$ cat config.mk
export PLATFORM = asap7
export DESIGN_NAME = mpkt_expand_ctrl_flat
export DESIGN_NICKNAME = d
export VERILOG_FILES = /design/src/rtl/mpkt_expand_ctrl_if.sv /design/src/rtl/mpkt_expand_ctrl.sv /design/src/flat_wrapper.sv
export SDC_FILE = /design/constraint.sdc
export NUM_CORES = 1
export LEC_CHECK = 0
export ABC_CLOCK_PERIOD_IN_PS = 250
export BUFFER_PORTS_ARGS = -buffer_cell BUFx2_ASAP7_75t_R
export CORE_ASPECT_RATIO = 1.2
export CORE_MARGIN = 1
export CORE_UTILIZATION = 54
export CORNER = BC
export CTS_CLUSTER_SIZE = 28
export DETAILED_ROUTE_END_ITERATION = 7
export PLACE_DENSITY = 0.85
export SLEW_MARGIN = 20
export SYNTH_ARGS = -nofsm -noshare
export SYNTH_HDL_FRONTEND = slang
export SYNTH_SLANG_ARGS = --single-unit
$ cat constraint.sdc
# times in ps, capacitances in fF
create_clock -name clk -period 250 [get_ports clk]
set_clock_uncertainty 15 [all_clocks]
set_input_delay 12.5 -clock clk [delete_from_list [all_inputs] [get_ports clk]]
set_output_delay 12.5 -clock clk [all_outputs]
set_load 1 [all_outputs]
$ cat src/rtl/mpkt_expand_ctrl_if.sv
// Packet handshake bundle shared by the upstream and downstream sides of mpkt_expand_ctrl.
// The master drives vld and the packet fields, and the slave drives rdy.
interface mpkt_expand_ctrl_if #(
   parameter int DW = 32
);
   logic          vld;
   logic          rdy;
   logic [1:0]    ptype;
   logic [5:0]    tgt;
   logic [DW-1:0] data;
   logic          last;

   modport master (
      output vld,
      output ptype,
      output tgt,
      output data,
      output last,
      input  rdy
   );

   modport slave (
      input  vld,
      input  ptype,
      input  tgt,
      input  data,
      input  last,
      output rdy
   );
endinterface

$ cat src/rtl/mpkt_expand_ctrl.sv
// Multi-target packet sequencer. When a dead node is configured, it expands row, column and
// broadcast packets into unicast copies that skip the dead node.
// The optional macro MPKT_SKIP_SELF_EN also skips this node's own coordinate during expansion.
module mpkt_expand_ctrl #(
   parameter logic [2:0] LOCAL_X = 3'd0,
   parameter logic [2:0] LOCAL_Y = 3'd0,
   parameter int         DW      = 32
) (
   input  logic                     clk,
   input  logic                     rst,
   mpkt_expand_ctrl_if.slave        in_bus,
   mpkt_expand_ctrl_if.master       out_bus,
   input  logic                     pg_en,
   input  logic [5:0]               pg_node,
   output logic                     drop,
   output logic                     busy,
   output logic [6:0]               copy_cnt
);

   localparam logic [1:0] ST_IDLE   = 2'd0;
   localparam logic [1:0] ST_HOLD   = 2'd1;
   localparam logic [1:0] ST_EXPAND = 2'd2;

   localparam logic [5:0] SELF_NODE = {LOCAL_Y, LOCAL_X};
`ifdef MPKT_SKIP_SELF_EN
   localparam logic SELF_SKIP = 1'b1;
`else
   localparam logic SELF_SKIP = 1'b0;
`endif

   logic [1:0]    state;
   logic [1:0]    held_type;
   logic [5:0]    held_tgt;
   logic [DW-1:0] held_data;
   logic [5:0]    held_pg;
   logic [5:0]    cur;
   logic          drop_q;
   logic [6:0]    cnt_q;

   logic          accept;
   logic [5:0]    n1;
   logic [5:0]    n2;
   logic          cur_skip;
   logic          cur_final;
   logic          exp_last;

   function automatic logic is_skip(input logic [5:0] p, input logic [5:0] pg);
      return (p == pg) || (SELF_SKIP && (p == SELF_NODE));
   endfunction

   function automatic logic is_final(input logic [5:0] p, input logic [1:0] ty);
      case (ty)
         2'b01:   return p[5:3] == 3'd7;
         2'b10:   return p[2:0] == 3'd7;
         default: return p == 6'd63;
      endcase
   endfunction

   function automatic logic [5:0] next_pos(input logic [5:0] p, input logic [1:0] ty);
      case (ty)
         2'b01:   return {p[5:3] + 3'd1, p[2:0]};
         2'b10:   return {p[5:3], p[2:0] + 3'd1};
         default: return p + 6'd1;
      endcase
   endfunction

   assign in_bus.rdy = (state == ST_IDLE) || ((state == ST_HOLD) && out_bus.rdy);
   assign accept     = in_bus.vld && in_bus.rdy;
   assign busy       = (state != ST_IDLE);
   assign drop       = drop_q;
   assign copy_cnt   = cnt_q;

   assign n1        = next_pos(cur, held_type);
   assign n2        = next_pos(n1, held_type);
   assign cur_skip  = is_skip(cur, held_pg);
   assign cur_final = is_final(cur, held_type);
   // Only the dead node and optionally this node can be skipped, so two positions of lookahead are enough.
   assign exp_last  = cur_final ||
                      (is_skip(n1, held_pg) &&
                       (is_final(n1, held_type) || (is_skip(n2, held_pg) && is_final(n2, held_type))));

   always_comb begin
      out_bus.vld   = 1'b0;
      out_bus.ptype = 2'b00;
      out_bus.tgt   = 6'd0;
      out_bus.data  = '0;
      out_bus.last  = 1'b0;
      case (state)
         ST_HOLD: begin
            out_bus.vld   = 1'b1;
            out_bus.ptype = held_type;
            out_bus.tgt   = held_tgt;
            out_bus.data  = held_data;
            out_bus.last  = 1'b1;
         end
         ST_EXPAND: begin
            out_bus.vld   = !cur_skip;
            out_bus.tgt   = cur;
            out_bus.data  = held_data;
            out_bus.last  = !cur_skip && exp_last;
         end
         default: ;
      endcase
   end

   // An accept in HOLD always coincides with the handoff, because in_rdy needs out_rdy there.
   always_ff @(posedge clk) begin
      if (rst) begin
         state     <= ST_IDLE;
         held_type <= 2'b00;
         held_tgt  <= 6'd0;
         held_data <= '0;
         held_pg   <= 6'd0;
         cur       <= 6'd0;
         drop_q    <= 1'b0;
         cnt_q     <= 7'd0;
      end else begin
         drop_q <= 1'b0;
         if (accept) begin
            cnt_q     <= 7'd0;
            held_type <= in_bus.ptype;
            held_tgt  <= in_bus.tgt;
            held_data <= in_bus.data;
            held_pg   <= pg_node;
            if (!pg_en || ((in_bus.ptype == 2'b00) && (in_bus.tgt != pg_node))) begin
               state <= ST_HOLD;
            end else if (in_bus.ptype == 2'b00) begin
               drop_q <= 1'b1;
               state  <= ST_IDLE;
            end else begin
               state <= ST_EXPAND;
               case (in_bus.ptype)
                  2'b01:   cur <= {3'd0, in_bus.tgt[2:0]};
                  2'b10:   cur <= {in_bus.tgt[5:3], 3'd0};
                  default: cur <= 6'd0;
               endcase
            end
         end else begin
            case (state)
               ST_HOLD: begin
                  if (out_bus.rdy) begin
                     state <= ST_IDLE;
                     cnt_q <= cnt_q + 7'd1;
                  end
               end
               ST_EXPAND: begin
                  if (cur_skip || out_bus.rdy) begin
                     if (!cur_skip) begin
                        cnt_q <= cnt_q + 7'd1;
                     end
                     if (cur_final) begin
                        state <= ST_IDLE;
                        cur   <= 6'd0;
                     end else begin
                        cur <= n1;
                     end
                  end
               end
               default: ;
            endcase
         end
      end
   end

endmodule
$ cat src/flat_wrapper.sv
// flat-port wrapper written by rule: the top's interface ports become plain ports
module mpkt_expand_ctrl_flat 
#(
   parameter logic [2:0] LOCAL_X = 3'd0,
   parameter logic [2:0] LOCAL_Y = 3'd0,
   parameter int         DW      = 32
)
  (clk, rst, pg_en, pg_node, drop, busy, copy_cnt, in_bus_vld, in_bus_ptype, in_bus_tgt, in_bus_data, in_bus_last, in_bus_rdy, out_bus_vld, out_bus_ptype, out_bus_tgt, out_bus_data, out_bus_last, out_bus_rdy);
  mpkt_expand_ctrl_if #(.DW(DW)) in_bus_i ();
  mpkt_expand_ctrl_if #(.DW(DW)) out_bus_i ();
  input  logic clk;
  input  logic rst;
  input  logic pg_en;
  input  logic [5:0] pg_node;
  output logic drop;
  output logic busy;
  output logic [6:0] copy_cnt;
  input wire logic [$bits(in_bus_i.vld)-1:0] in_bus_vld;
  input wire logic [$bits(in_bus_i.ptype)-1:0] in_bus_ptype;
  input wire logic [$bits(in_bus_i.tgt)-1:0] in_bus_tgt;
  input wire logic [$bits(in_bus_i.data)-1:0] in_bus_data;
  input wire logic [$bits(in_bus_i.last)-1:0] in_bus_last;
  output wire logic [$bits(in_bus_i.rdy)-1:0] in_bus_rdy;
  output wire logic [$bits(out_bus_i.vld)-1:0] out_bus_vld;
  output wire logic [$bits(out_bus_i.ptype)-1:0] out_bus_ptype;
  output wire logic [$bits(out_bus_i.tgt)-1:0] out_bus_tgt;
  output wire logic [$bits(out_bus_i.data)-1:0] out_bus_data;
  output wire logic [$bits(out_bus_i.last)-1:0] out_bus_last;
  input wire logic [$bits(out_bus_i.rdy)-1:0] out_bus_rdy;
  assign in_bus_i.vld = in_bus_vld;
  assign in_bus_i.ptype = in_bus_ptype;
  assign in_bus_i.tgt = in_bus_tgt;
  assign in_bus_i.data = in_bus_data;
  assign in_bus_i.last = in_bus_last;
  assign in_bus_rdy = in_bus_i.rdy;
  assign out_bus_vld = out_bus_i.vld;
  assign out_bus_ptype = out_bus_i.ptype;
  assign out_bus_tgt = out_bus_i.tgt;
  assign out_bus_data = out_bus_i.data;
  assign out_bus_last = out_bus_i.last;
  assign out_bus_i.rdy = out_bus_rdy;
  mpkt_expand_ctrl #(.LOCAL_X(LOCAL_X), .LOCAL_Y(LOCAL_Y), .DW(DW)) u_core (.clk(clk), .rst(rst), .in_bus(in_bus_i), .out_bus(out_bus_i), .pg_en(pg_en), .pg_node(pg_node), .drop(drop), .busy(busy), .copy_cnt(copy_cnt));
endmodule
$ cat asap7_excerpts/config.mk
# Excerpt of asap7/config.mk
# A value set with ?= is a default, which the design's own settings replace.
export DONT_USE_CELLS          = *x1p*_ASAP7* *xp*_ASAP7*
export DONT_USE_CELLS          += SDF* ICG*
export IO_PLACER_H             ?= M4
export IO_PLACER_V             ?= M5
export PLACE_DENSITY ?= 0.60
export MIN_ROUTING_LAYER       ?= M2
export MIN_CLK_ROUTING_LAYER   ?= M4
export MAX_ROUTING_LAYER       ?= M7
$ cat asap7_excerpts/tech.lef
# Excerpt of asap7/lef/asap7_tech_1x_201209.lef
LAYER M1
  TYPE ROUTING ;
  DIRECTION VERTICAL ;
  PITCH 0.036 ;
  WIDTH 0.018 ;
END M1
LAYER M2
  TYPE ROUTING ;
  DIRECTION HORIZONTAL ;
  WIDTH 0.018 ;
  PITCH 0.045 0.036 ;
END M2
LAYER M3
  TYPE ROUTING ;
  DIRECTION VERTICAL ;
  PITCH 0.036 ;
  WIDTH 0.018 ;
END M3
LAYER M4
  TYPE ROUTING ;
  DIRECTION HORIZONTAL ;
  PITCH 0.048 ;
  WIDTH 0.024 ;
END M4
LAYER M5
  TYPE ROUTING ;
  DIRECTION VERTICAL ;
  PITCH 0.048 ;
  WIDTH 0.024 ;
END M5
LAYER M6
  TYPE ROUTING ;
  DIRECTION HORIZONTAL ;
  PITCH 0.064 ;
  WIDTH 0.032 ;
END M6
LAYER M7
  TYPE ROUTING ;
  DIRECTION VERTICAL ;
  PITCH 0.064 ;
  WIDTH 0.032 ;
  TYPE ROUTING ;
  DIRECTION VERTICAL ;
END M7
# Excerpt of asap7/lef/asap7sc7p5t_28_R_1x_220121a.lef
SITE asap7sc7p5t
  CLASS CORE ;
  SIZE 0.054 BY 0.270 ;
END asap7sc7p5t
$ cat asap7_excerpts/setRC.tcl
# Excerpt of asap7/setRC.tcl
# kohm/um and fF/um, for estimates until the routed wires are extracted.
set_layer_rc -layer M2 -resistance 4.62311E-02 -capacitance 1.84542E-01
set_layer_rc -layer M3 -resistance 3.63251E-02 -capacitance 1.53955E-01
set_layer_rc -layer M4 -resistance 2.03083E-02 -capacitance 1.89434E-01
set_layer_rc -layer M5 -resistance 1.93005E-02 -capacitance 1.71593E-01
set_layer_rc -layer M6 -resistance 1.18619E-02 -capacitance 1.76146E-01
set_layer_rc -layer M7 -resistance 1.25311E-02 -capacitance 1.47030E-01
set_wire_rc -signal -resistance 3.23151E-02 -capacitance 1.73323E-01
set_wire_rc -clock -resistance 5.13971E-02 -capacitance 1.44549E-01
$ cat asap7_excerpts/cells.lib
/* Excerpt of the cell library that the flow read, with its values unchanged. Cells: for some kinds
   of gate, the type with the most total area after synthesis of run 1. Some cells of the worst
   setup path after synthesis of run 1 are included. Delay tables are given for some arcs of that
   path, cut to the rows and columns near its slews and loads. Of an arc's conditions, only those
   that set its delay on the path are kept. Units and nominal conditions, the same in each file, are
   given once. Everything else is left out. */
/* asap7/lib/NLDM/asap7sc7p5t_AO_RVT_FF_nldm_211120.lib.gz */
library (asap7sc7p5t_AO_RVT_FF_nldm_211120) {
  delay_model : table_lookup;
  capacitive_load_unit (1,ff);
  leakage_power_unit : "1pW";
  time_unit : "1ps";
  voltage_unit : "1V";
  nom_temperature : 0;
  nom_voltage : 0.77;
  operating_conditions (PVT_0P77V_0C) {
    process : 1;
    temperature : 0;
    voltage : 0.77;
  }
  lu_table_template (delay_template_7x7_x1) {
    variable_1 : input_net_transition;
    variable_2 : total_output_net_capacitance;
  }
  cell (AO21x2_ASAP7_75t_R) {
    area : 0.10206;
    pin (Y) {
      direction : output;
      function : "(A1 * A2) + (B)";
      timing () {
        related_pin : "A1";
        timing_sense : positive_unate;
        timing_type : combinational;
        cell_fall (delay_template_7x7_x1) {
          index_1 ("5, 10");
          index_2 ("1.44, 2.88");
          values ( \
            "17.4642, 19.9547", \
            "18.8676, 21.3542" \
          );
        }
      }
    }
    pin (A1) {
      direction : input;
      capacitance : 0.619635;
      rise_capacitance : 0.619635;
      fall_capacitance : 0.612907;
    }
    pin (A2) {
      direction : input;
      capacitance : 0.635558;
      rise_capacitance : 0.635482;
      fall_capacitance : 0.635558;
    }
    pin (B) {
      direction : input;
      capacitance : 0.635811;
      rise_capacitance : 0.628616;
      fall_capacitance : 0.635811;
    }
  }
}
/* asap7/lib/NLDM/asap7sc7p5t_INVBUF_RVT_FF_nldm_220122.lib.gz */
library (asap7sc7p5t_INVBUF_RVT_FF_nldm_211120) {
  lu_table_template (delay_template_7x7_x1) {
    variable_1 : input_net_transition;
    variable_2 : total_output_net_capacitance;
  }
  cell (BUFx12f_ASAP7_75t_R) {
    area : 0.26244;
    pin (Y) {
      direction : output;
      function : "A";
      timing () {
        related_pin : "A";
        timing_sense : positive_unate;
        timing_type : combinational;
        cell_rise (delay_template_7x7_x1) {
          index_1 ("20, 40");
          index_2 ("5.76, 11.52");
          values ( \
            "15.7783, 17.655", \
            "19.1883, 21.0962" \
          );
        }
      }
    }
    pin (A) {
      direction : input;
      capacitance : 2.60175;
      rise_capacitance : 2.60175;
      fall_capacitance : 2.59691;
    }
  }
}
/* asap7/lib/NLDM/asap7sc7p5t_OA_RVT_FF_nldm_211120.lib.gz */
library (asap7sc7p5t_OA_RVT_FF_nldm_211120) {
  cell (OA211x2_ASAP7_75t_R) {
    area : 0.11664;
    leakage_power () {
      value : 109.87;
    }
    pin (Y) {
      direction : output;
      function : "(A1 * B * C) + (A2 * B * C)";
    }
    pin (A1) {
      direction : input;
      capacitance : 0.541166;
      rise_capacitance : 0.536639;
      fall_capacitance : 0.541166;
    }
    pin (A2) {
      direction : input;
      capacitance : 0.570419;
      rise_capacitance : 0.570067;
      fall_capacitance : 0.570419;
    }
    pin (B) {
      direction : input;
      capacitance : 0.437017;
      rise_capacitance : 0.437017;
      fall_capacitance : 0.430291;
    }
    pin (C) {
      direction : input;
      capacitance : 0.447261;
      rise_capacitance : 0.447261;
      fall_capacitance : 0.439142;
    }
  }
}
/* asap7/lib/NLDM/asap7sc7p5t_SIMPLE_RVT_FF_nldm_211120.lib.gz */
library (asap7sc7p5t_SIMPLE_RVT_FF_nldm_250407) {
  lu_table_template (delay_template_7x7) {
    variable_1 : input_net_transition;
    variable_2 : total_output_net_capacitance;
  }
  cell (NAND2x1_ASAP7_75t_R) {
    area : 0.08748;
    cell_leakage_power : 73.0228;
    leakage_power () {
      value : 73.0228;
    }
    pin (Y) {
      direction : output;
      function : "(!A) + (!B)";
      timing () {
        related_pin : "B";
        timing_sense : negative_unate;
        timing_type : combinational;
        cell_rise (delay_template_7x7) {
          index_1 ("10, 20, 40");
          index_2 ("0.72, 1.44");
          values ( \
            "7.80387, 9.91639", \
            "10.0462, 12.84", \
            "13.3297, 16.99" \
          );
        }
      }
    }
    pin (A) {
      direction : input;
      capacitance : 1.07898;
      rise_capacitance : 1.07898;
      fall_capacitance : 1.04531;
    }
    pin (B) {
      direction : input;
      capacitance : 1.08055;
      rise_capacitance : 1.07894;
      fall_capacitance : 1.08055;
    }
  }
  cell (NOR2x1_ASAP7_75t_R) {
    area : 0.08748;
    cell_leakage_power : 45.8729;
    leakage_power () {
      value : 45.8729;
    }
    pin (Y) {
      direction : output;
      function : "(!A * !B)";
    }
    pin (A) {
      direction : input;
      capacitance : 1.08944;
      rise_capacitance : 1.05275;
      fall_capacitance : 1.08944;
    }
    pin (B) {
      direction : input;
      capacitance : 1.10419;
      rise_capacitance : 1.10419;
      fall_capacitance : 1.10223;
    }
  }
  cell (OR5x1_ASAP7_75t_R) {
    area : 0.11664;
    pin (Y) {
      direction : output;
      function : "(A) + (B) + (C) + (D) + (E)";
      timing () {
        related_pin : "E";
        timing_sense : positive_unate;
        timing_type : combinational;
        cell_fall (delay_template_7x7) {
          index_1 ("5, 10, 20");
          index_2 ("0.72, 1.44, 2.88, 5.76");
          values ( \
            "31.5083, 34.6834, 39.835, 48.3359", \
            "32.3439, 35.5111, 40.6736, 49.1681", \
            "33.7983, 36.968, 42.1233, 50.6051" \
          );
        }
      }
    }
    pin (A) {
      direction : input;
      capacitance : 0.56734;
      rise_capacitance : 0.56734;
      fall_capacitance : 0.565436;
    }
    pin (B) {
      direction : input;
      capacitance : 0.522478;
      rise_capacitance : 0.511084;
      fall_capacitance : 0.522478;
    }
    pin (C) {
      direction : input;
      capacitance : 0.520474;
      rise_capacitance : 0.508527;
      fall_capacitance : 0.520474;
    }
    pin (D) {
      direction : input;
      capacitance : 0.52088;
      rise_capacitance : 0.508005;
      fall_capacitance : 0.52088;
    }
    pin (E) {
      direction : input;
      capacitance : 0.561649;
      rise_capacitance : 0.547954;
      fall_capacitance : 0.561649;
    }
  }
  cell (XNOR2x2_ASAP7_75t_R) {
    area : 0.16038;
    pin (Y) {
      direction : output;
      function : "(A * B) + (!A * !B)";
      timing () {
        related_pin : "A";
        timing_sense : negative_unate;
        timing_type : combinational;
        when : "!B";
        cell_fall (delay_template_7x7) {
          index_1 ("5, 10");
          index_2 ("1.44, 2.88");
          values ( \
            "24.3923, 26.9705", \
            "25.8455, 28.4222" \
          );
        }
      }
    }
    pin (A) {
      direction : input;
      capacitance : 1.08224;
      rise_capacitance : 1.07583;
      fall_capacitance : 1.08224;
    }
    pin (B) {
      direction : input;
      capacitance : 1.01434;
      rise_capacitance : 1.01434;
      fall_capacitance : 0.918217;
    }
  }
}
/* asap7/lib/NLDM/asap7sc7p5t_SEQ_RVT_FF_nldm_220123.lib */
library (asap7sc7p5t_SEQ_RVT_FF_nldm_220123) {
  lu_table_template (delay_template_7x7) {
    variable_1 : input_net_transition;
    variable_2 : total_output_net_capacitance;
  }
  cell (DFFHQNx1_ASAP7_75t_R) {
    area : 0.2916;
    leakage_power () {
      value : 150.698;
    }
    pin (QN) {
      direction : output;
      function : "IQN";
      timing () {
        related_pin : "CLK";
        timing_sense : non_unate;
        timing_type : rising_edge;
        cell_rise (delay_template_7x7) {
          index_1 ("5, 10");
          index_2 ("1.44, 2.88, 5.76");
          values ( \
            "37.0862, 42.5329, 51.6495", \
            "38.6193, 44.0722, 53.2093" \
          );
        }
      }
    }
    pin (CLK) {
      direction : input;
      capacitance : 0.52201;
      rise_capacitance : 0.517449;
      fall_capacitance : 0.52201;
    }
    pin (D) {
      direction : input;
      capacitance : 0.62135;
      rise_capacitance : 0.62135;
      fall_capacitance : 0.619256;
    }
    ff (IQN,IQNN) {
      clocked_on : "CLK";
      next_state : "!D";
    }
  }
}
# After elaboration in Yosys (flattened, before gate mapping)
# Index checks and enable logic that the tools add are counted.
[totals]
register_bits = 62
inputBits = 52
output_inout_bits = 52
elab_cells = 98
[op_classes]
n_addsub = 7
eq_ne = 27
muxes = 29
bitwise = 1
n_reduce_logical = 26
[op_table]
columns = ["cell", "n"]
rows = [
  ["$pmux W6 S2", 4],
  ["$mux W6", 6],
  ["$mux W32", 1],
  ["$mux W7", 3],
  ["$eq A3 B3 Y1 const B", 6],
  ["$eq A6 B6 Y1", 3],
  ["$eq A6 B6 Y1 const B", 3],
  ["$mux W2", 7],
  ["$pmux W7 S2", 1],
  ["$add A3 B1 Y3 const B", 4],
  ["$add A6 B1 Y6 const B", 2],
  ["$reduce_and A4 Y1", 3],
  ["$pmux W1 S2", 5],
  ["$ne A2 B2 Y1 const B", 4],
  ["$reduce_bool A2 Y1", 4],
  ["$add A7 B1 Y7 const B", 1],
  ["$eq A2 B1 Y1 const B", 3],
  ["$eq A2 B2 Y1 const B", 3],
  ["$logic_and A1 B1 Y1", 6],
  ["$ne A3 B1 Y1 const B", 2],
  ["$ne A6 B6 Y1", 1],
  ["$logic_or A1 B1 Y1", 5],
  ["$logic_not A2 Y1", 2],
  ["$pmux W2 S2", 1],
  ["other kinds (8)", 10],
]

# Depth between registers and ports, before layout
# Gate-level depths: netlist of run 1.
[logic_depth]
ltp_word = 12
depth_mapped = 9
depth_no_buf = 7

# Least setup slack after synthesis of run 1
# OpenSTA, ideal clock, no wires.
[synth_path]
kind = "flip-flop to flip-flop"
from = "register u_core.cur[5]"
to = "register u_core.cnt_q[5] (netlist: u_core.copy_cnt[5])"
setup_time_ps = 15.2
t_arrival_ps = 203.0
required_time_ps = 219.8
path_slack_ps = 16.8
stages_incl_launch_ff = 9
path_buffers = 1
synth_period_minus_slack_ps = 233.2
path_cell_list = "DFFHQNx1 BUFx12f XNOR2x2 AND4x1 AO21x2 AO211x2 OR5x1 NAND2x1 AND3x2"
[synth_via]
elab_chain_cells = 4
word_cells_on_any_way = 5
classes_between = "eq/ne: 3; reduce/logical: 2"
[synth_rtl]
columns = ["item", "line", "text"]
rows = [
  ["start, declared", "mpkt_expand_ctrl.sv:36", "logic [5:0] cur;"],
  ["start signal, assigned", "mpkt_expand_ctrl.sv:133", "2'b01: cur <= {3'd0, in_bus.tgt[2:0]};"],
  ["start signal, assigned", "mpkt_expand_ctrl.sv:134", "2'b10: cur <= {in_bus.tgt[5:3], 3'd0};"],
  ["start signal, assigned", "mpkt_expand_ctrl.sv:155", "cur <= n1;"],
  ["$eq A6 B6 Y1 (*)", "mpkt_expand_ctrl.sv:48", "return (p == pg) || (SELF_SKIP && (p == SELF_NODE));"],
  ["$logic_or A1 B1 Y1", "mpkt_expand_ctrl.sv:147", "if (cur_skip || out_bus.rdy) begin"],
  ["$ne A2 B1 Y1 (no source line)", "n/a", ""],
  ["$reduce_and A4 Y1 (no source line) (*)", "n/a", ""],
  ["end signal, assigned", "mpkt_expand_ctrl.sv:143", "cnt_q <= cnt_q + 7'd1;"],
  ["end signal, assigned", "mpkt_expand_ctrl.sv:149", "cnt_q <= cnt_q + 7'd1;"],
  ["end, declared", "mpkt_expand_ctrl.sv:38", "logic [6:0] cnt_q;"],
]
# Mark *: on every way between the ends. The rest lies on a longest branch, timed or not.
# A chain may end at the register's enable or synchronous reset.

# Worst setup path in the final report of run 1
[layout_path]
from = "register u_core.cur[1]"
to = "output port out_bus_last"
[layout_via]
elab_chain_cells = 12
word_cells_on_any_way = 28
classes_between = "add/sub: 5; eq/ne: 11; mux: 6; reduce/logical: 6"
[layout_rtl]
columns = ["item", "line", "text"]
rows = [
  ["$add A6 B1 Y6 or $add A3 B1 Y3 (tied branches)", "mpkt_expand_ctrl.sv:63, mpkt_expand_ctrl.sv:62", ""],
  ["$pmux W6 S2", "mpkt_expand_ctrl.sv:60", "case (ty)"],
  ["$add A6 B1 Y6, or another cell as far along", "mpkt_expand_ctrl.sv:63", "default: return p + 6'd1;"],
  ["$pmux W6 S2", "mpkt_expand_ctrl.sv:60", ""],
  ["$eq A6 B6 Y1, or another cell as far along", "mpkt_expand_ctrl.sv:55", "default: return p == 6'd63;"],
  ["$pmux W1 S2", "mpkt_expand_ctrl.sv:52", "case (ty)"],
  ["$logic_and A1 B1 Y1", "mpkt_expand_ctrl.sv:80", "(is_final(n1, held_type) || (is_skip(n2, held_pg) && is_final(n2, held_type))));"],
  ["$logic_or A1 B1 Y1", "mpkt_expand_ctrl.sv:80", ""],
  ["$logic_and A1 B1 Y1", "mpkt_expand_ctrl.sv:79", "(is_skip(n1, held_pg) &&"],
  ["$logic_or A1 B1 Y1", "mpkt_expand_ctrl.sv:78", "assign exp_last = cur_final ||"],
  ["$logic_and A1 B1 Y1 (*)", "mpkt_expand_ctrl.sv:100", "out_bus.last = !cur_skip && exp_last;"],
  ["$pmux W1 S2 (*)", "mpkt_expand_ctrl.sv:88", "case (state)"],
  ["end, declared", "flat_wrapper.sv:28", "output wire logic [$bits(out_bus_i.last)-1:0] out_bus_last;"],
]
# Marked as above.

# The excerpt's cells in the synthesized netlist of run 1
[synth_cells_by_type]
columns = ["cell_type", "n", "total_area_um2"]
rows = [
  ["DFFHQNx1", 62, 18.079],
  ["OA211x2", 51, 5.949],
  ["NAND2x1", 56, 4.899],
  ["NOR2x1", 35, 3.062],
  ["XNOR2x2", 14, 2.245],
  ["BUFx12f", 1, 0.262],
  ["OR5x1", 2, 0.233],
  ["AO21x2", 1, 0.102],
  ["other types (31)", 146, 14.186],
  ["all cells", 368, 49.018],
]

# Worst setup path after synthesis of run 1, arc by arc
# OpenSTA, ideal clock, no wires.
[synth_launch]
kind = "flip-flop to flip-flop"
launch_clk_at_ps = 0.0
[synth_arcs]
columns = ["cell_type", "pins", "edge_in_out", "in_slew_ps", "output_load_fF", "arc_delay_ps", "out_arrival_ps"]
rows = [
  ["DFFHQNx1", "CLK -> QN", "rise -> rise", 0.0, 2.60, 39.9, 39.9],
  ["BUFx12f", "A -> Y", "rise -> rise", 24.3, 6.03, 16.6, 56.5],
  ["XNOR2x2", "A -> Y", "rise -> fall", 7.7, 0.62, 23.7, 80.2],
  ["AND4x1", "D -> Y", "fall -> fall", 6.8, 1.22, 13.9, 94.2],
  ["AO21x2", "A1 -> Y", "fall -> fall", 8.7, 2.03, 19.5, 113.7],
  ["AO211x2", "A2 -> Y", "fall -> fall", 9.9, 4.42, 22.9, 136.6],
  ["OR5x1", "E -> Y", "fall -> fall", 15.2, 1.68, 37.1, 173.7],
  ["NAND2x1", "B -> Y", "fall -> rise", 16.7, 0.65, 9.0, 182.8],
  ["AND3x2", "C -> Y", "rise -> rise", 12.8, 0.62, 20.3, 203.0],
]
[synth_path_end]
t_arrival_ps = 203.0
required_time_ps = 219.8
path_slack_ps = 16.8

==> qor.csv, run 1 <==
metric,value,unit
status,"complete, but fails checks",
violated checks,negative setup slack,
DRC errors left,0,
largest net degree at the start of global routing,50,
Seq cells post-synth,62,
Pleak,46.5,nW
# H-tree levels,3,
"Setup violations, final",6,
area occupied by multi-input gates,27.8,sq um
Yosys warnings,1,
max layer used,M5,
synthesized cell area,49.0,sq um
Crit path depth,8,
M3 Wirelength,736,um
WL M4,140,um
first-pass GRT wire length,1.97,mm
wire length on M2,422,um
clk sinks,62,
family with the most delay on the worst path,compound AO/OA/AOI/OAI gates,
Async SR Flop Fraction,0,%
Max-Cap Viols,0,
Post-Syn Nets,420,
clock latency on the worst-skew pair,45,ps
Max-slew headroom,71.2,%
Setup WS pre-CTS,3.90,ps
nets@finish,686,
Final Hold Vio Count,0,
PwrDens,14400,nW/um^2
CTS tree,built,
VDD IR max,0.00443,V
Critical Path Source,u_core.cur[1],
worst slew pin tran,92.2,ps
vias in the first global route,4335,
Cell Int Power,725,uW
clk buf depth,2,
Period minus WS final,295,ps
Max Slew Vio Count,0,
combinational share of power,32.3,%
clock root buffer,BUFx2,
RSZ-0062 raised after global routing,true,
R2R depth,10,
antenna cells,0,
CP max stage cell,DFFHQNx2,
final worst slack,-44.7,ps
"Max FO, Critical Path",4,
clock power share,25.3,%
RePlAce Congestion,0.573,
RR Startpoint,u_core.cur[3],
Ports,104,
router iterations before antenna repair,4,
port buffer count,102,
full die area,133,sq um
sequential share of the synthesized area,36.9,%
CP endpoint kind,primary output,
Die W,10.7,um
Num CTS Buffers,9,
crit path to,out_bus_last,
initial detailed-routing violation count,134,
share of layout cells above drive strength 1,63.5,%
Synth-to-Final Area Change,47.4,%
syn avg cell area,0.133,sq um
Net Sw Power,317,uW
# rows,38,
number of fill cells,355,
achievable clock frequency,3390,MHz
gr ovfl total,0,
drt wl/cell,1.91,um
Clock Pin Slew Worst Setup and Hold Paths,24,ps
crit path kind,reg2out,
via count,4695,
Final Core Density,81.5,%
cell breakdown of the critical path,"OR3x1, OA211x2, AOI211x1, AO32x1, XOR2x1, AND5x1, AO22x2, BUFx3",
post-synth cell types,39,
Worst Path Required,223,ps
Worst EP arrival,267,ps
post-DP HPWL,790,um
Starting Density,55.3,%
Synth Flop Type,DFFHQNx1,
sequential power share,42.4,%
total global-route track usage,11.7,%
FF-to-FF setup slack,10,ps
cell count after synthesis,368,
R2R Path End,u_core.cur[2],
CORE AREA,88.6,sq um
Crit path largest cell delay,51,ps
WP buf/inv,1,
DRT antenna net count,0,
CP Launch Type,register,
Die Span Y,12.4,um
final period utilization,118,%
post-DR vias/cell,6.58,
flip-flop and latch area,18.1,sq um
switching share of power,30.5,%
Hold WC Path Type,in2reg,
Post-Route WL,1.37,mm
-- sequential cells by signal, indices dropped and copies added, names as in the netlist --
name,count
u_core.held_data,32
u_core.copy_cnt,7
u_core.cur,6
u_core.held_pg,6
u_core.held_tgt,6
u_core.held_type,2
u_core.state,2
u_core.drop,1
-- per-stage QoR --
stage                     instances  TNS [ps]  total power, mW  hold slack, ps  cell area (sq um)
after floorplan                 368         0            0.653           -7.77               49.0
after global placement          541         0            0.705            10.9               58.4
after detailed placement        541         0            0.708            11.1               58.4
after CTS                       674     -42.0             1.01           -28.1               68.6
after global routing            714      -102             1.07          -0.712               72.3
final                           714     -48.7             1.04            1.03               72.3
-- cells in the mapped netlist (all sizes together), types with 6 or more instances --
master	instances	share of area (%)
AND2	14	2.6
AND3	8	1.5
AO21	13	2.3
AO32	6	1.4
BUF	27	5.0
DFFHQN	62	37
INV	27	2.4
NAND2	58	11
NOR2	35	6.2
OA21	6	1.2
OA211	51	12
OAI22	6	1.8
OR3	7	1.2
XNOR2	19	6.4
-- power by group through the flow --
stage	combinational [mW]	sequential (mW)	clock, mW
finish	0.337	0.442	0.263
global route	0.347	0.444	0.275
CTS	0.303	0.440	0.262
detailed placement	0.254	0.454	0
global placement	0.252	0.454	0
floorplan	0.203	0.450	0
-- cells by family after synthesis --
kind of cell	Yosys count	synth area share (%)
XOR/XNOR	21	7.05
buffers and inverters	54	7.44
AND/OR/NAND/NOR	132	24.4
adder cells (fa/ha/maj)	2	0.535
flip-flops	62	36.9
AO/OA/AOI/OAI	97	23.6
-- worst reg2reg max path: stages, from the launching register on --
cell	delay [ps]
DFFHQNx1	52
BUFx3	23
OR3x1	21
INVx1	10
AO22x1	23
NOR2x1	21
AO32x1	27
BUFx2	14
NAND2x1	8
AOI21x1	9
BUFx2	15
-- worst min path at each step --
| stage | from | endpoint | slack, ps | cells after the start |
|---|---|---|---|---|
| 4_1_cts | pg_node[4] | u_core.held_pg[4] | -28 | 2 |
| 3_3_place_gp | rst | u_core.state[0] | 11 | 2 |
| 6_report | in_bus_tgt[3] | u_core.cur[3] | 1 | 4 |
| 3_5_place_dp | rst | u_core.state[0] | 11 | 2 |
| 2_1_floorplan | rst | u_core.cur[2] | -8 | 1 |
| 5_1_grt | in_bus_tgt[3] | u_core.cur[3] | -0.7 | 4 |
-- cell type report --
class	count	share of cell area (%)
clock buffers	13	1.88
clock inverters	2	0.202
inverters	27	1.65
multi-input cells	252	38.5
flip-flops and latches	62	25.1
well taps	76	3.07
repair buffers	282	29.6
-- cells in the final DEF, fill, tap and decap left out, types with 2 or more instances in the layout --
cell	synthesis	routed
DFFHQNx2	0	3
DFFHQNx1	62	59
OA211x2	51	51
AOI211x1	4	4
BUFx2	17	263
AOI21x1	3	3
XNOR2x1	5	5
BUFx12	0	2
BUFx6f	2	3
AND2x4	1	2
AO22x1	2	2
NOR2x2	0	7
AO21x1	12	12
AND5x1	2	2
OAI21x1	2	2
OR3x1	7	7
AO32x1	6	6
BUFx4f	2	3
AO211x2	2	2
NAND2x1	56	55
BUFx3	5	23
AND4x1	3	3
NOR2x1	35	28
INVx3	0	2
INVx1	27	26
OA21x2	6	6
MAJx2	2	2
AND2x2	13	12
NAND2x2	2	3
AND3x1	7	7
XNOR2x2	14	14
OR5x1	2	2
OAI22x1	6	6
-- layer usage --
metal  up-vias  track usage, %
M6           0               0
M3         355            27.0
M4          82            4.28
M1        1793               -
M5           0            3.35
M2        2465            21.6
M7           -               0
-- what timing repair did --
item / in CTS / in global routing
endpoints found under the setup margin: 33 / 33
hold buffers: 114 / 39
pin swaps: 0 / 1
resized for setup: 4 / 13
setup buffers: 4 / 2
hold endpoints to repair: 56 / 22
cloned: 0 / 0
No activity file was read; power rests on OpenSTA's default activity.
==> run 2, diff against run 1 <==
--- a/config.mk
+++ b/config.mk
@@ -5,15 +5,17 @@
 export SDC_FILE = /design/constraint.sdc
 export NUM_CORES = 1
 export LEC_CHECK = 0
-export ABC_CLOCK_PERIOD_IN_PS = 250
+export ABC_CLOCK_PERIOD_IN_PS = 380
 export BUFFER_PORTS_ARGS = -buffer_cell BUFx2_ASAP7_75t_R
 export CORE_ASPECT_RATIO = 1.2
 export CORE_MARGIN = 1
-export CORE_UTILIZATION = 54
+export CORE_UTILIZATION = 58
 export CORNER = BC
+export CTS_CLUSTER_DIAMETER = 5
 export CTS_CLUSTER_SIZE = 28
 export DETAILED_ROUTE_END_ITERATION = 7
-export PLACE_DENSITY = 0.85
+export PLACE_DENSITY = 0.9
+export SKIP_CTS_REPAIR_TIMING = 1
 export SLEW_MARGIN = 20
 export SYNTH_ARGS = -nofsm -noshare
 export SYNTH_HDL_FRONTEND = slang
==> constraint.sdc (replaced) <==
# times in ps, capacitances in fF
create_clock -name clk -period 380 [get_ports clk]
set_clock_uncertainty 15 [all_clocks]
set_input_delay 19 -clock clk [delete_from_list [all_inputs] [get_ports clk]]
set_output_delay 19 -clock clk [all_outputs]
set_load 1 [all_outputs]
==> run 2 against run 1 <==
Net effect: the flow finishes with violations (negative hold slack); sequential cell count stayed put; final cell count is 9.9% lower; power is 34% lower; combinational power is 43% lower; via count is 4.6% lower; cell area is 8.6% lower; global-route usage is 1.9 points lower; core utilization is 2.0 points lower; non-clock buffer count is 70 lower; register-to-register slack better by 100 ps; first-iteration DRC count is 33% lower; sequential power is 33% lower; critical endpoint is now out_bus_data[27]; largest cell class unchanged.
==> qor.csv, run 2 (synthesis gave the netlist of run 1 again) <==
metric,value,unit,change
clk buf depth,2,,unchanged
Crit path largest cell delay,66,ps,was 51 ps
Max-Cap Viols,0,,unchanged
CP max stage cell,AND2x2,,was DFFHQNx2
DRT antenna net count,0,,unchanged
share of layout cells above drive strength 1,57.1,%,was 63.5%
Final Hold Vio Count,19,,was 0
RR Startpoint,u_core.state[1],,was u_core.cur[3]
achievable clock frequency,3050,MHz,
PwrDens,10400,nW/um^2,was 14400 nW/um^2
wire length on M2,392,um,was 422 um
Period minus WS final,328,ps,
family with the most delay on the worst path,simple AND/OR/NAND/NOR gates,,was compound AO/OA/AOI/OAI gates
Crit path depth,5,,was 8
Worst Path Required,346,ps,was 223 ps
initial detailed-routing violation count,90,,was 134
Max Slew Vio Count,0,,unchanged
R2R Path End,u_core.held_data[8],,was u_core.cur[2]
CP Launch Type,register,,unchanged
clock latency on the worst-skew pair,47,ps,was 45 ps
clk sinks,62,,unchanged
Die W,10.4,um,was 10.7 um
CORE AREA,83.1,sq um,was 88.6 sq um
cell breakdown of the critical path,"INVx1, NAND2x2, AND2x2, NOR2x1, BUFx2",,"was OR3x1, OA211x2, AOI211x1, AO32x1, XOR2x1, AND5x1, AO22x2, BUFx3"
Worst EP arrival,294,ps,was 267 ps
port buffer count,102,,unchanged
RSZ-0062 raised after global routing,false,,was true
# rows,37,,was 38
Clock Pin Slew Worst Setup and Hold Paths,26,ps,was 24 ps
Pleak,40.5,nW,was 46.5 nW
number of fill cells,299,,was 355
via count,4478,,was 4695
total global-route track usage,9.73,%,was 11.7%
CP endpoint kind,primary output,,unchanged
max reg flops,32,,unchanged
Ports,104,,unchanged
Die Span Y,12.1,um,was 12.4 um
VDD IR max,0.00282,V,was 0.00443 V
status,"complete, but fails checks",,unchanged
WP buf/inv,2,,was 1
clock root buffer,BUFx2,,unchanged
vias in the first global route,3609,,was 4335
violated checks,negative hold slack,,was negative setup slack
gr ovfl total,0,,unchanged
largest net degree at the start of global routing,72,,was 50
crit path kind,reg2out,,unchanged
worst slew pin tran,218,ps,was 92.2 ps
CTS tree,built,,unchanged
Synth-to-Final Area Change,34.7,%,was 47.4%
"Setup violations, final",0,,was 6
drt wl/cell,2.14,um,was 1.91 um
"Most flops, register",u_core.held_data,,unchanged
setup tns final,0,ps,was -48.7 ps
Starting Density,59.0,%,was 55.3%
hold path endpoint,u_core.held_pg[5],,was u_core.cur[3]
R2R depth,6,,was 10
router iterations before antenna repair,6,,was 4
Post-Route WL,1.37,mm,about the same
full die area,125,sq um,was 133 sq um
FF-to-FF setup slack,114,ps,was 10 ps
post-DP HPWL,746,um,was 790 um
post-DR vias/cell,6.96,,was 6.58
RePlAce Congestion,0.567,,was 0.573
"Max FO, Critical Path",32,,was 4
nets@finish,616,,was 686
final period utilization,86.4,%,
Hold WC Path Type,in2reg,,unchanged
worst hold path depth,2,,was 4
Min-Delay Startpoint,pg_node[5],,was in_bus_tgt[3]
antenna cells,0,,unchanged
most frequent cells in the layout,"BUFx2 (220), DFFHQNx1 (62), NAND2x1 (55)",,"was BUFx2 (263), DFFHQNx1 (59), NAND2x1 (55)"
"most common cell after layout, fill and taps aside",BUFx2,,unchanged
first-pass GRT wire length,1.60,mm,was 1.97 mm
Num CTS Buffers,9,,unchanged
# H-tree levels,3,,unchanged
Max-slew headroom,32.0,%,was 71.2%
Worst Hold Margin,-23.2,ps,was 1.03 ps
WL M4,159,um,was 140 um
M3 Wirelength,738,um,was 736 um
DRC errors left,0,,unchanged
==> run 2: worst max path at each step <==
| stage | from | endpoint | slack (ps) |
|---|---|---|---|
| after floorplan | u_core.cur[2] | out_bus_last | 145 |
| after global placement | u_core.cur[2] | out_bus_last | 114 |
| after detailed placement | u_core.cur[2] | out_bus_last | 113 |
| after CTS | u_core.cur[2] | out_bus_last | 61 |
| after global routing | u_core.state[0] | out_bus_data[27] | 43 |
| final | u_core.state[0] | out_bus_data[27] | 52 |
==> run 2: area by class of cell <==
class	instances	area [sq um]	area share, %
inverters	27	1.18	1.79
multi-input cells	252	27.4	41.4
repair buffers	212	15.5	23.5
clock buffers	13	1.47	2.23
clock inverters	3	0.262	0.397
well taps	74	2.16	3.27
flip-flops and latches	62	18.1	27.4
==> run 2: where the power goes <==
group	switching, mW	internal, mW	leakage (nW)
Clock	0.101	0.0964	1.36
Combinational	0.0861	0.105	29.1
Sequential	0.0248	0.271	10.0
==> run 2: stage by stage <==
stage | instance area (sq um) | power (mW) | utilization, % | setup WS, ps | cells
after global placement | 56.4 | 0.455 | 67.8 | 114 | 518
after detailed placement | 56.4 | 0.457 | 67.8 | 113 | 518
after floorplan | 49.0 | 0.429 | - | 145 | 368
after global routing | 66.0 | 0.698 | 79.5 | 43.0 | 643
after CTS | 58.1 | 0.641 | 69.9 | 61.1 | 534
final | 66.0 | 0.685 | 79.5 | 51.7 | 643
==> run 2: routing by layer <==
layer  share of wire [%]  GRT usage [%]
M7                     0              0
M6                     0              0
M5                   6.0           4.22
M4                    12           5.22
M3                    54           19.8
M2                    29           18.5
==> run 3, diff against run 2 <==
--- a/config.mk
+++ b/config.mk
@@ -14,7 +14,8 @@
 export CTS_CLUSTER_DIAMETER = 5
 export CTS_CLUSTER_SIZE = 28
 export DETAILED_ROUTE_END_ITERATION = 7
-export PLACE_DENSITY = 0.9
+export MAX_ROUTING_LAYER = M5
+export PLACE_DENSITY = 0.95
 export SKIP_CTS_REPAIR_TIMING = 1
 export SLEW_MARGIN = 20
 export SYNTH_ARGS = -nofsm -noshare
==> run 3 against run 2 <==
Net effect: register-to-register slack worse by 14 ps; the flow still finishes with violations (negative hold slack); fmax is 2.1% higher; first-iteration DRC count rose by 14%; combinational power barely moved; critical path depth grew 3; highest routed layer unchanged; cell area up 0.18%; clock power is 5% lower; global-route usage rose by 2.9 points.
==> qor.csv, run 3 (synthesis gave the netlist of run 1 again) <==
metric,value,unit,change
# H-tree levels,3,,unchanged
achievable clock frequency,3110,MHz,was 3050 MHz
Worst Path Required,346,ps,about the same
Hold WC Path Type,in2reg,,unchanged
nets@finish,617,,was 616
number of fill cells,333,,was 299
"Most flops, register",u_core.held_data,,unchanged
Max-Cap Viols,0,,unchanged
CORE AREA,83.1,sq um,unchanged
clock latency on the worst-skew pair,46,ps,was 47 ps
Final Hold Vio Count,15,,was 19
most frequent cells in the layout,"BUFx2 (221), DFFHQNx1 (62), NAND2x1 (55)",,"was BUFx2 (220), DFFHQNx1 (62), NAND2x1 (55)"
"Setup violations, final",0,,unchanged
Pleak,40.6,nW,was 40.5 nW
vias in the first global route,3599,,was 3609
setup tns final,0,ps,unchanged
Worst EP arrival,288,ps,was 294 ps
DRT antenna net count,0,,unchanged
CTS tree,built,,unchanged
Die W,10.4,um,unchanged
clk sinks,62,,unchanged
DRC errors left,0,,unchanged
final period utilization,84.6,%,was 86.4%
first-pass GRT wire length,1.62,mm,was 1.60 mm
Clock Pin Slew Worst Setup and Hold Paths,25,ps,was 26 ps
Period minus WS final,321,ps,was 328 ps
CP endpoint kind,primary output,,unchanged
Synth-to-Final Area Change,34.9,%,was 34.7%
clock root buffer,BUFx2,,unchanged
"most common cell after layout, fill and taps aside",BUFx2,,unchanged
VDD IR max,0.00292,V,was 0.00282 V
total global-route track usage,12.7,%,was 9.73%
initial detailed-routing violation count,103,,was 90
Starting Density,59.0,%,unchanged
RSZ-0062 raised after global routing,false,,unchanged
post-DR vias/cell,6.67,,was 6.96
crit path kind,reg2out,,unchanged
largest net degree at the start of global routing,59,,was 72
Num CTS Buffers,9,,unchanged
PwrDens,10200,nW/um^2,was 10400 nW/um^2
gr ovfl total,0,,unchanged
Die Span Y,12.1,um,unchanged
violated checks,negative hold slack,,unchanged
# rows,37,,unchanged
worst slew pin tran,206,ps,was 218 ps
clk buf depth,2,,unchanged
antenna cells,0,,unchanged
status,"complete, but fails checks",,unchanged
post-DP HPWL,751,um,was 746 um
PnR Total Power,673,uW,was 685 uW
share of layout cells above drive strength 1,57.2,%,was 57.1%
port buffer count,102,,unchanged
full die area,125,sq um,unchanged
drt wl/cell,1.92,um,was 2.14 um
Worst Hold Margin,-21.1,ps,was -23.2 ps
"Max FO, Critical Path",8,,was 32
Post-Route WL,1.23,mm,was 1.37 mm
RePlAce Congestion,0.634,,was 0.567
router iterations before antenna repair,6,,unchanged
max reg flops,32,,unchanged
Max-slew headroom,35.6,%,was 32.0%
Max Slew Vio Count,0,,unchanged
Ports,104,,unchanged
via count,4293,,was 4478
CP Launch Type,register,,unchanged
## run 3: cell count changes in the layout (fill, tap and decap cells not counted), sizes merged
cell  previous run  this run
BUF            225       228
INV             30        28
## run 3: worst paths after layout
check	slack [ps]	end	depth (start not counted)	startpoint
min	-21	u_core.held_pg[0]	2	pg_node[0]
max	59	out_bus_last	8	u_core.cur[2]
max reg2reg	100	u_core.held_data[14]	6	u_core.state[1]
min reg2reg	35	u_core.copy_cnt[5]	2	u_core.copy_cnt[5]
## run 3: routing by layer
| metal | vias to the layer above | wire length [um] | track usage [%] |
|---|---|---|---|
| M5 | 0 | 70 | 5.26 |
| M4 | 78 | 125 | 3.43 |
| M1 | 1652 | - | - |
| M6 | 0 | 0 | - |
| M3 | 337 | 645 | 19.2 |
| M7 | - | 0 | - |
| M2 | 2226 | 393 | 19.8 |
## run 3: final cells by class
class	instances	area [sq um]	area share, %
multi-input cells	252	27.4	41.3
flip-flops and latches	62	18.1	27.3
repair buffers	213	15.7	23.7
well taps	74	2.16	3.26
clock buffers	15	1.63	2.47
inverters	27	1.18	1.79
clock inverters	1	0.0729	0.110
## run 3: worst max-delay path, cell delays in order (launching register included)
cell and delay, ps:
DFFHQNx1 64, NOR3x1 28, MAJx2 28, XNOR2x2 23, AND5x1 31, AO211x2 21
AND3x1 17, AO22x2 16, BUFx2 13
## run 3: per-stage QoR
step	setup WS [ps]	std cells	hold slack, ps	cell area [sq um]	utilization (%)
floorplan	145	368	-1.27	49.0	-
global placement	115	519	17.7	56.5	68.0
detailed placement	113	519	18.1	56.5	68.0
CTS	61.4	535	-31.8	58.2	70.1
global route	51.5	644	-23.6	66.1	79.6
finish	58.5	644	-21.1	66.1	79.6
## run 3: power breakdown
| group | switching [mW] | internal [mW] |
|---|---|---|
| Sequential | 0.0238 | 0.271 |
| Clock | 0.0927 | 0.0959 |
| Combinational | 0.0843 | 0.105 |
